### src/rtl/wdata_chan_mngr_pkg.sv
// Shared write-data channel definitions for the manager (wdata_chan_mngr) and
// the subordinate (wdata_chan_subo). The state codes are also exported as
// defines so that both sides and any bus monitors decode them identically.
// Optional feature macro used by the channel modules: WDATA_WSTRB_EN.
`ifndef WDAT_DEFS_DONE
`define WDAT_DEFS_DONE
// manager states
`define WDAT_MIDLE 3'b000
`define WDAT_MSEND 3'b001
`define WDAT_MLAST 3'b010
`define WDAT_MDEFO 3'b111
// subordinate states
`define WDAT_SIDLE 3'b000
`define WDAT_SRECV 3'b001
`define WDAT_SDEFO 3'b111
// beat width / max beats per burst
`define WDAT_DW    32
`define WDAT_NBEAT 4
`endif

package wdata_chan_mngr_pkg;
  localparam int DW     = `WDAT_DW;
  localparam int NBEAT  = `WDAT_NBEAT;
  localparam int LINE_W = DW * NBEAT;
  localparam int BE_W   = LINE_W / 8;

  typedef enum logic [2:0] {
    MIDLE = `WDAT_MIDLE,
    MSEND = `WDAT_MSEND,
    MLAST = `WDAT_MLAST,
    MDEFO = `WDAT_MDEFO
  } mstate_e;

  // Next-state decode. Unknown encodings (and MDEFO) hold until reset.
  function automatic mstate_e mngr_next(input mstate_e st, input logic start,
                                        input logic [1:0] len, input logic wready,
                                        input logic [1:0] cntr);
    mstate_e nx;
    nx = st;
    case (st)
      MIDLE: if (start) nx = (len == 2'd0) ? MLAST : MSEND;
      MSEND: if (wready) nx = (2'(cntr + 2'd1) == len) ? MLAST : MSEND;
      MLAST: if (wready) nx = MIDLE;
      default: nx = st;
    endcase
    return nx;
  endfunction
endpackage

### src/rtl/wdata_chan_mngr.sv
// wdata_chan_mngr: manager side of the write data channel. Captures a 128-bit
// line and beat count on start_wd, serialises it as 1-4 32-bit beats on
// wvalid/wready/wdata/wlast, and pulses finish_mwd the cycle after the last
// beat handshake.
// Ports:
//   clk, rst_n            clock, async active-low reset
//   start_wd/wd_data/wd_len  request (accepted only while wd_ready)
//   wd_ready              idle, request will be accepted
//   finish_mwd            registered one-cycle done pulse
//   wvalid/wready/wdata/wlast  write data channel
//   wd_be/wstrb           byte enables / per-beat strobes (WDATA_WSTRB_EN only)
// Macro: WDATA_WSTRB_EN adds the byte-enable path.
module wdata_chan_mngr
  import wdata_chan_mngr_pkg::*;
#(
  parameter int DW    = 32,
  parameter int NBEAT = 4
) (
  input  logic                  clk,
  input  logic                  rst_n,
  input  logic                  start_wd,
  input  logic [DW*NBEAT-1:0]   wd_data,
  input  logic [1:0]            wd_len,
  output logic                  wd_ready,
  output logic                  finish_mwd,
`ifdef WDATA_WSTRB_EN
  input  logic [DW*NBEAT/8-1:0] wd_be,
  output logic [DW/8-1:0]       wstrb,
`endif
  output logic                  wvalid,
  input  logic                  wready,
  output logic [DW-1:0]         wdata,
  output logic                  wlast
);

  mstate_e              state_q, state_d;
  logic [1:0]           beat_cntr_q, beat_cntr_d;
  logic [DW*NBEAT-1:0]  line_q, line_d;
  logic [1:0]           len_q, len_d;
  logic                 finish_q, finish_d;
`ifdef WDATA_WSTRB_EN
  logic [DW*NBEAT/8-1:0] be_q, be_d;
`endif

  always_comb begin
    state_d     = mngr_next(state_q, start_wd, len_q == 2'd0 ? wd_len : wd_len,
                            wready, beat_cntr_q);
    beat_cntr_d = beat_cntr_q;
    line_d      = line_q;
    len_d       = len_q;
    finish_d    = 1'b0;
`ifdef WDATA_WSTRB_EN
    be_d        = be_q;
`endif
    case (state_q)
      MIDLE: if (start_wd) begin
        line_d      = wd_data;
        len_d       = wd_len;
        beat_cntr_d = 2'd0;
`ifdef WDATA_WSTRB_EN
        be_d        = wd_be;
`endif
      end
      MSEND: begin
        // MSEND->MLAST compares against the captured length, not the live input
        state_d = mngr_next(state_q, 1'b0, len_q, wready, beat_cntr_q);
        if (wready) beat_cntr_d = beat_cntr_q + 2'd1;
      end
      MLAST: if (wready) finish_d = 1'b1;
      default: ;
    endcase
  end

  always_ff @(posedge clk or negedge rst_n) begin
    if (!rst_n) begin
      state_q     <= MIDLE;
      beat_cntr_q <= 2'd0;
      line_q      <= '0;
      len_q       <= 2'd0;
      finish_q    <= 1'b0;
`ifdef WDATA_WSTRB_EN
      be_q        <= '0;
`endif
    end else begin
      state_q     <= state_d;
      beat_cntr_q <= beat_cntr_d;
      line_q      <= line_d;
      len_q       <= len_d;
      finish_q    <= finish_d;
`ifdef WDATA_WSTRB_EN
      be_q        <= be_d;
`endif
    end
  end

  // Channel outputs decode only registered state, so they are glitch-free and
  // hold still while the subordinate stalls.
  assign wvalid     = (state_q == MSEND) || (state_q == MLAST);
  assign wlast      = (state_q == MLAST);
  assign wd_ready   = (state_q == MIDLE);
  assign finish_mwd = finish_q;
  assign wdata      = line_q[DW*beat_cntr_q +: DW];
`ifdef WDATA_WSTRB_EN
  assign wstrb      = wvalid ? be_q[(DW/8)*beat_cntr_q +: DW/8] : '0;
`endif

endmodule

### config.mk
export PLATFORM = asap7
export DESIGN_NAME = wdata_chan_mngr
export DESIGN_NICKNAME = d
export VERILOG_FILES = /design/src/rtl/wdata_chan_mngr_pkg.sv /design/src/rtl/wdata_chan_mngr.sv
export SDC_FILE = /design/constraint.sdc
export NUM_CORES = 1
export LEC_CHECK = 0
export ABC_CLOCK_PERIOD_IN_PS = 240
export BUFFER_PORTS_ARGS = -buffer_cell BUFx2_ASAP7_75t_R
export CORE_MARGIN = 1
export CORE_UTILIZATION = 40
export CORNER = BC
export CTS_BUF_LIST = BUFx4_ASAP7_75t_R
export CTS_CLUSTER_DIAMETER = 15
export DETAILED_ROUTE_END_ITERATION = 8
export HOLD_SLACK_MARGIN = 12.0
export PLACE_DENSITY = 0.67
export SLEW_MARGIN = 20
export SYNTH_ARGS = -nofsm -noshare
export SYNTH_HDL_FRONTEND = slang
export SYNTH_SLANG_ARGS = --single-unit
### constraint.sdc
# times in ps, capacitances in fF
create_clock -name clk -period 240 [get_ports clk]
set_input_delay 48 -clock clk [delete_from_list [all_inputs] [get_ports clk]]
set_output_delay 48 -clock clk [all_outputs]
set_load 0.5 [all_outputs]
==> flow_metrics.tcl, run 1 <==
set metrics [dict create \
    tns_ps -662 \
    postLayoutCellArea_um2 143 \
    seqCellArea_um2 51.2 \
    fp.dieH_um 17.9 \
    nets 1334 \
    cts_made_buffers 17 \
    dr_total_vias 8193 \
    drive_gt1_share_pct 49.2 \
    synth.avg_cell_area_um2 0.150 \
    violations "setup timing" \
    start_util_pct 40.7 \
    critPathMaxStageDelay_ps 44 \
    critical_path.top_delay_family "buffers and inverters" \
    routedWlPerCell_um 1.89 \
    firstDrtPassIters 4 \
    grtUsagem4_pct 2.59 \
    async_flop_share_pct 100 \
    drcViolationCount 0 \
    synth_top_area_share_pct 50.7 \
    yosys_warnings 1 \
    clock-root-buffer "BUFx4" \
    grt_max_degree 36 \
    io_pins 170 \
    grt_remaining_overflow 0 \
    rrSetupSlack_ps 46 \
    hold_path_class "in2reg" \
    antenna_cells 0 \
    port_buffers 169 \
    worst-setup-path-type "reg2out" \
    path_cells "BUFx6f -> BUFx12f -> BUFx12f -> NAND2x2 -> OA211x2 -> AO21x1 -> BUFx3" \
    core_area_um2 248 \
    p_leak_nw 92.6 \
    worst_slack_ps -24.5 \
    detail-route-antenna-nets 0 \
    core.rowCount 58 \
    multi_input_area_um2 42.4 \
    ir_drop_mv 3.58 \
    post-place-ws_ps 31.3 \
    cp_max_fo 7 \
    fill_cells 1267 \
    hpwl_mm 1.51 \
    h-tree-depth 4 \
    relSlewSlack_pct 72.3 \
    synth.area.top_cells "DFFASRHQNx1 (51%), NOR2x1 (11%), AO21x1 (8.8%), AO21x2 (6.4%), OA211x2 (4.0%)" \
    cts_tree "done" \
    clock-sinks 135 \
    initialDrtViolationCount 146 \
    chipWidth_um 17.9 \
    rsz0062_at_grt "true" \
    synth_xor_area_share_pct 0.318 \
    max_freq_mhz 3780 \
    synthToLayoutAreaGrowth_pct 41.5 \
    fin_crit_sh_pct 110 \
    yosysTopAreaCell "DFFASRHQNx1" \
    ys_seq_elements 135 \
    path_clk_slew_ps 19 \
    maxSlewViolCount 0 \
    gp_congestion 0.536 \
    cp.required_ps 192 \
    m3_usage_pct 17.6 \
    routed_wl_mm 2.51 \
    worst_path_max_delay_cell "DFFASRHQNx1" \
    synth_cell_types 24 \
    clock_skew_ps 2.95 \
    synth_adder_area_share_pct 0 \
    worstSetupEndpointType "primary output" \
    tightest_slew_ps 88.6 \
    viasPerCell 6.16 \
    syn-instance-count 674 \
    netlist_top_cells_count "DFFASRHQNx1 (135), NOR2x1 (131), AO21x1 (102)" \
    status "complete, but fails checks" \
    yosysSeqAreaShare_pct 50.7 \
    grt-busiest-layer "M2" \
    dpl-instance-area_um2 120 \
    clockBufferDepth 2 \
    yosysMostFrequentCell "DFFASRHQNx1" \
    finalCriticalPeriod_ps 265 \
    p_per_area_nw_per_um2 10200 \
    crit_path_frequent_cell "BUFx12f" \
    hold_viol_final 0 \
    path_buf_inv 4 \
    synth_comb_area_leader "compound AO/OA/AOI/OAI gates" \
    grt_first_pass_wirelength_mm 3.71 \
    synth-compound-area-share_pct 23.6 \
    hold_slack_ps 15.8 \
    ys.flop_type "DFFASRHQNx1" \
    insertion_delay_ps 55 \
    synth_area_um2 101 \
    die-area_um2 320 \
    grt_usage_pct 9.06 \
    arrival_ps 217 \
    synth-simple-area-share_pct 17.9 \
    setup_viol 32 \
    drv_cap 0 \
    critPathLaunchType "flop" \
    grt_pass1_vias 7366 \
    grt_use_m2_pct 21.4 \
]
-- final timing paths --
check	start	depth (start not counted)	endpoint
hold / removal	wd_data[29]	3	line_q[29]
max in group asynchronous	rst_n	4	line_q[48]
hold reg to reg	line_q[3]	2	line_q[3]
min in group asynchronous	rst_n	3	line_q[98]
setup / recovery	beat_cntr_q[0]	7	wdata[2]
setup reg to reg	beat_cntr_q[0]	8	state_q[1]
-- logic make-up (layout without fill, tap and decap cells) --
logic type	after synthesis	after routing
AO/OA/AOI/OAI	237	237
XOR/XNOR	2	2
buffers and inverters	93	498
flip-flops	135	135
other	1	135
AND/OR/NAND/NOR	206	206
-- metrics by stage --
step,cells,util [%],power (mW)
6_report,1329,57.7,1.45
5_1_grt,1329,57.7,1.50
4_1_cts,1251,55.2,1.44
3_5_place_dp,1067,48.5,0.835
3_3_place_gp,1067,48.5,0.835
2_1_floorplan,808,-,0.762
-- cell type report --
class / instances / share of cell area [%]
clock buffers: 17 / 1.21
tie cells: 135 / 4.13
repair buffers: 426 / 24.7
inverters: 40 / 1.24
flip-flops and latches: 135 / 35.8
well taps: 116 / 2.37
multi-input cells: 445 / 29.6
clock inverters: 15 / 0.888
-- report_power, final --
part | switching, mW | total, mW | internal (mW)
clock network | 0.358 | 0.564 | 0.206
registers | 0 | 0.717 | 0.717
logic | 0.0745 | 0.173 | 0.0989
total | 0.433 | 1.45 | 1.02
-- layout by cell type (no fill, tap or decap), types with 32 or more instances in the layout --
master	netlist	layout
NOR2x1	131	131
TIEHIx1	1	135
AO21x1	102	102
DFFASRHQNx1	135	135
INVx1	40	39
BUFx2	22	366
OA211x2	35	35
NAND2x1	34	33
OAI21x1	32	32
AO21x2	63	63
-- per-layer routing --
layer / wire [µm] / vias up
M7: 0 / -
M6: 0 / 0
M5: 106 / 0
M4: 236 / 112
M3: 1240 / 537
M2: 923 / 4407
M1: - / 3137
-- registers in the layout, indices dropped and copies added (netlist names) --
name	flops
beat_cntr_q	2
finish_mwd	1
len_q	2
line_q	128
state_q	2
-- timing repair --
item | 4_1_cts | 5_1_grt
setup buffers | 4 | 0
endpoints found under the setup margin | 32 | 32
hold endpoints to repair | 164 | 73
cloned | 8 | 5
resized for setup | 37 | 11
hold buffers | 140 | 73
pin swaps | 0 | 1
-- worst register-to-register path, stage delays in order, from the launching register on --
cell and delay, ps:
DFFASRHQNx1 44, BUFx6f 20, BUFx12f 17, INVx3 17, BUFx6f 19, BUFx3 16
AND3x1 20, OA211x2 20, OR3x1 11
(Power assumes the default switching activity.)
==> run 2: changes to the inputs <==
Settings changed: CORE_UTILIZATION 40 to 35, PLACE_DENSITY 0.67 to 0.61.
==> run 2 against run 1 <==
- the run still ends with setup timing unresolved
- first-iteration DRC count up 23%
- sequential power about the same
- final cell count down 0.68%
- count of clock-buffer cells in the layout unchanged
- die area up 13%
- utilization down 7.7 points
- critical path depth unchanged
- total power down 0.54%
- highest routed layer unchanged
==> flow_metrics.tcl, run 2 (synthesis gave the netlist of run 1 again) <==
set metrics [dict create \
    routed_wl_mm 2.50 \
    hpwl_mm 1.61 \
    worstSetupEndpointType "primary output" \
    p_leak_nw 91.2 \
    synthToLayoutAreaGrowth_pct 40.5 \
    p_per_area_nw_per_um2 10200 \
    viasPerCell 6.17 \
    h-tree-depth 4 \
    drive_gt1_share_pct 48.7 \
    die-area_um2 360 \
    hold_path_class "in2reg" \
    cp.required_ps 192 \
    fin_crit_sh_pct 109 \
    finalCriticalPeriod_ps 263 \
    violations "setup timing" \
    fp.dieH_um 19.0 \
    setup_viol 32 \
    initialDrtViolationCount 180 \
    cp_max_fo 7 \
    regMostFlops "line_q" \
    clockBufferDepth 2 \
    hold_viol_final 0 \
    max_freq_mhz 3810 \
    chipWidth_um 19.0 \
    relSlewSlack_pct 53.2 \
    cts_made_buffers 17 \
    final_cell_mix "BUFx2 (347), DFFASRHQNx1 (135), TIEHIx1 (135), NOR2x1 (131), AO21x1 (102)" \
    grt_first_pass_wirelength_mm 3.82 \
    maxSlewViolCount 0 \
    gp_congestion 0.542 \
    dpl-instance-area_um2 121 \
    worst_slack_ps -22.8 \
    grt_usage_pct 8.31 \
    hold_slack_ps 15.9 \
    firstDrtPassIters 4 \
    grt_pass1_vias 7632 \
    cts_tree "done" \
    critPathLaunchType "flop" \
    port_buffers 169 \
    clock_skew_ps 3.36 \
    routedWlPerCell_um 1.89 \
    arrival_ps 215 \
    nets 1317 \
    stdcell_count 1320 \
    grt_max_degree 42 \
    tightest_slew_ps 150 \
    dr_total_vias 8139 \
    ir_drop_mv 3.28 \
    drcViolationCount 0 \
    antenna_cells 0 \
    start_util_pct 35.6 \
    path_clk_slew_ps 19 \
    core.rowCount 62 \
    startpoint "beat_cntr_q[0]" \
    core_area_um2 284 \
    drv_cap 0 \
    grt_remaining_overflow 0 \
    mostFrequentLayoutCell "BUFx2" \
    postLayoutCellArea_um2 142 \
    insertion_delay_ps 55 \
    min_from "wd_data[49]" \
    detail-route-antenna-nets 0 \
    largest_reg_flops 128 \
    clock-root-buffer "BUFx4" \
    status "complete, but fails checks" \
    rsz0062_at_grt "true" \
    worst-setup-path-type "reg2out" \
    rr_startpoint "beat_cntr_q[1]" \
    dp.cells 1077 \
    io_pins 170 \
    fin_total_pwr_mw 1.45 \
    clock-sinks 135 \
]
run 2: cell count changes in the layout (fill, tap and decap cells not counted):
cell,delta
BUFx10,+1
BUFx12f,-4
BUFx2,-19
BUFx3,+2
BUFx4,-1
BUFx4f,-3
BUFx6f,+6
BUFx8,+1
INVx2,+1
INVx3,-2
INVx5,+1
NAND2x1,-2
NAND2x2,+2
run 2: through the flow:
step / util (%) / worst slack [ps] / TNS (ps)
global placement: 42.6 / 32.7 / 0
CTS: 48.6 / -22.7 / -662
floorplan: - / 52.6 / 0
finish: 50.0 / -22.8 / -583
global route: 50.0 / -32.0 / -887
detailed placement: 42.6 / 31.5 / 0
run 2: final cells by class:
cell class	count	area, µm²
multi-input combinational	445	42.5
tap	124	3.62
timing repair buffer	409	33.8
tie	135	5.90
clock buffer	17	1.74
fill	1463	142
clock inverter	15	1.27
inverter	40	1.79
sequential	135	51.2
run 2: routing by layer:
metal / up-vias / wire, µm / GRT usage, %
M7: - / 0 / 0
M3: 480 / 1190 / 15.7
M6: 0 / 0 / 0
M1: 3103 / - / -
M5: 0 / 112 / 2.90
M4: 106 / 229 / 2.71
M2: 4450 / 966 / 19.8
run 2: repair_timing:
item / in CTS / in global routing
cloned: 8 / 0
resized for setup: 40 / 6
setup buffers: 6 / 0
endpoints found under the hold margin: 160 / 52
pin swaps: 2 / 5
hold buffers: 148 / 49
endpoints found under the setup margin: 32 / 32
run 2: final timing paths:
kind,end,slack (ps),cells after the start
max,wdata[1],-23,7
min,line_q[49],16,3
max reg2reg,state_q[1],46,5
min reg2reg,line_q[3],49,2
max in group asynchronous,line_q[121],125,4
min in group asynchronous,line_q[127],21,3
run 2: worst max-delay path: stages, from the launching register on:
cell	delay (ps)
DFFASRHQNx1	44
BUFx6f	18
BUFx12f	15
BUFx12f	15
NAND2x2	5
OA211x2	25
AO21x1	19
BUFx3	14
run 2: report_power, final:
| group | internal (mW) | switching, mW | total [mW] |
|---|---|---|---|
| registers | 0.717 | 0 | 0.717 |
| logic | 0.0951 | 0.0730 | 0.168 |
| clock network | 0.206 | 0.355 | 0.561 |
==> run 3: changes to the inputs <==
Settings changed: GPL_TIMING_DRIVEN set to 0.
==> run 3 against run 2 <==
- total power is 0.85% higher
- critical path type unchanged
- utilization increased by 0.11 points
- clock skew grew 0.74 ps
- worst setup slack gained 2.5 ps
- sequential power barely moved
- the run still ends with setup timing unresolved
- count of clock-buffer cells in the layout increased by 1
- non-clock buffer count rose by 12
- highest routed layer unchanged
==> flow_metrics.tcl, run 3 (synthesis gave the netlist of run 1 again) <==
set metrics [dict create \
    status "complete, but fails checks" \
    violations "setup timing" \
    post-place-ws_ps 6.50 \
    clock-root-buffer "BUFx4" \
    switching_share_pct 29.6 \
    relSlewSlack_pct 69.4 \
    dr_total_vias 8195 \
    grt_max_degree 58 \
    drcViolationCount 0 \
    grt_first_pass_wirelength_mm 4.03 \
    fin_crit_sh_pct 108 \
    cts_made_buffers 17 \
    p_comb_share_pct 11.5 \
    antenna_cells 0 \
    rsz0062_at_grt "true" \
    port_buffers 168 \
    clock-sinks 135 \
    insertion_delay_ps 56 \
    h-tree-depth 4 \
    routedWlPerCell_um 2.05 \
    p_int_mw 1.03 \
    path_cells "BUFx6f -> BUFx6f -> NAND2x1 -> OA211x2 -> AO21x1 -> BUFx2" \
    crit_path_frequent_cell "BUFx6f" \
    die-area_um2 360 \
    cts_tree "done" \
    hold_path_class "in2reg" \
    fin_total_pwr_mw 1.46 \
    worstSetupEndpointType "primary output" \
    arrival_ps 212 \
    core.rowCount 62 \
    p_leak_nw 90.2 \
    finalCriticalPeriod_ps 260 \
    cp_max_fo 10 \
    maxSlewViolCount 0 \
    drv_cap 0 \
    detail-route-antenna-nets 0 \
    chipWidth_um 19.0 \
    worst-setup-path-type "reg2out" \
    viasPerCell 6.15 \
    critPathMaxStageDelay_ps 47 \
    nets 1329 \
    firstDrtPassIters 4 \
    mostFrequentLayoutCell "BUFx2" \
    ir_drop_mv 3.54 \
    hpwl_mm 1.88 \
    tns_ps -514 \
    pwr-share-clk_pct 39.4 \
    clock_skew_ps 4.11 \
    start_util_pct 35.6 \
    final_cell_mix "BUFx2 (369), DFFASRHQNx1 (135), TIEHIx1 (135), NOR2x1 (131), AO21x1 (102)" \
    regMostFlops "line_q" \
    p_sw_mw 0.432 \
    p_per_area_nw_per_um2 10300 \
    hold_viol_final 0 \
    largest_reg_flops 128 \
    fp.dieH_um 19.0 \
    core_area_um2 284 \
    routed_wl_mm 2.72 \
    critPathLaunchType "flop" \
    tightest_slew_ps 97.9 \
    clockBufferDepth 2 \
    synthToLayoutAreaGrowth_pct 40.8 \
    grt_remaining_overflow 0 \
    io_pins 170 \
    setup_viol 32 \
    hold_slack_ps 15.8 \
    max_freq_mhz 3840 \
    drive_gt1_share_pct 48.9 \
    worst_path_max_delay_cell "DFFASRHQNx1" \
    grt_usage_pct 8.96 \
    worst_slack_ps -20.2 \
    grt_pass1_vias 7696 \
    path_clk_slew_ps 19 \
    cp.required_ps 192 \
    gp_congestion 0.553 \
    initialDrtViolationCount 145 \
    seq_power_share_pct 49.2 \
]
[run 3: cell count changes in the layout (fill, tap and decap cells not counted), sizes merged]
| cell | delta |
|---|---|
| BUF | +13 |
| CKINVDC | +2 |
| INV | -3 |
[run 3: layer usage]
layer | wire length (µm) | track usage [%] | part of all wire, %
M6 | 0 | 0 | 0
M2 | 1040 | 20.5 | 38
M4 | 236 | 2.70 | 8.7
M3 | 1330 | 17.9 | 49
M5 | 119 | 2.83 | 4.4
M7 | 0 | 0 | 0
[run 3: worst max-delay path: cells and delay by family (launching register included)]
| kind | cells | cell delay [ps] |
|---|---|---|
| flip-flops | 1 | 47 |
| AND/OR/NAND/NOR | 1 | 10 |
| AO/OA/AOI/OAI | 2 | 43 |
| buffers and inverters | 3 | 51 |
[run 3: cell type report]
cell class	count	area, µm²
multi-input combinational	445	42.2
tie	135	5.90
sequential	135	51.2
buffer	53	6.62
clock buffer	18	1.84
timing repair buffer	368	27.4
clock inverter	14	1.62
tap	124	3.62
inverter	40	1.79
fill	1515	142
[run 3: through the flow]
stage	util (%)	instance area, µm²	std cells
after global routing	50.1	142	1332
after global placement	43.2	123	1100
after detailed placement	43.5	123	1102
after CTS	48.6	138	1276
after floorplan	-	107	808
final	50.1	142	1332
[run 3: timing repair]
action / in CTS / in global routing
endpoints found under the hold margin: 155 / 56
pin swaps: 0 / 0
setup endpoints to repair: 32 / 32
hold buffers: 140 / 56
resized for setup: 37 / 2
setup buffers: 2 / 0
[run 3: worst paths after layout]
check                          startpoint  cells after the start          end  slack, ps
max                        beat_cntr_q[0]                      6    wdata[16]        -20
min                           wd_data[23]                      3   line_q[23]         16
max reg2reg                    state_q[0]                      6  line_q[103]         50
min reg2reg                     line_q[3]                      2    line_q[3]         50
max in group asynchronous           rst_n                      5   line_q[62]        146
min in group asynchronous           rst_n                      4  line_q[100]         24
[run 3: power by group through the flow]
stage	Combinational (mW)	Sequential (mW)	Clock, mW
finish	0.167	0.717	0.574
global route	0.176	0.716	0.606
CTS	0.147	0.717	0.584
detailed placement	0.0966	0.739	0
global placement	0.0920	0.748	0
floorplan	0.0222	0.739	0
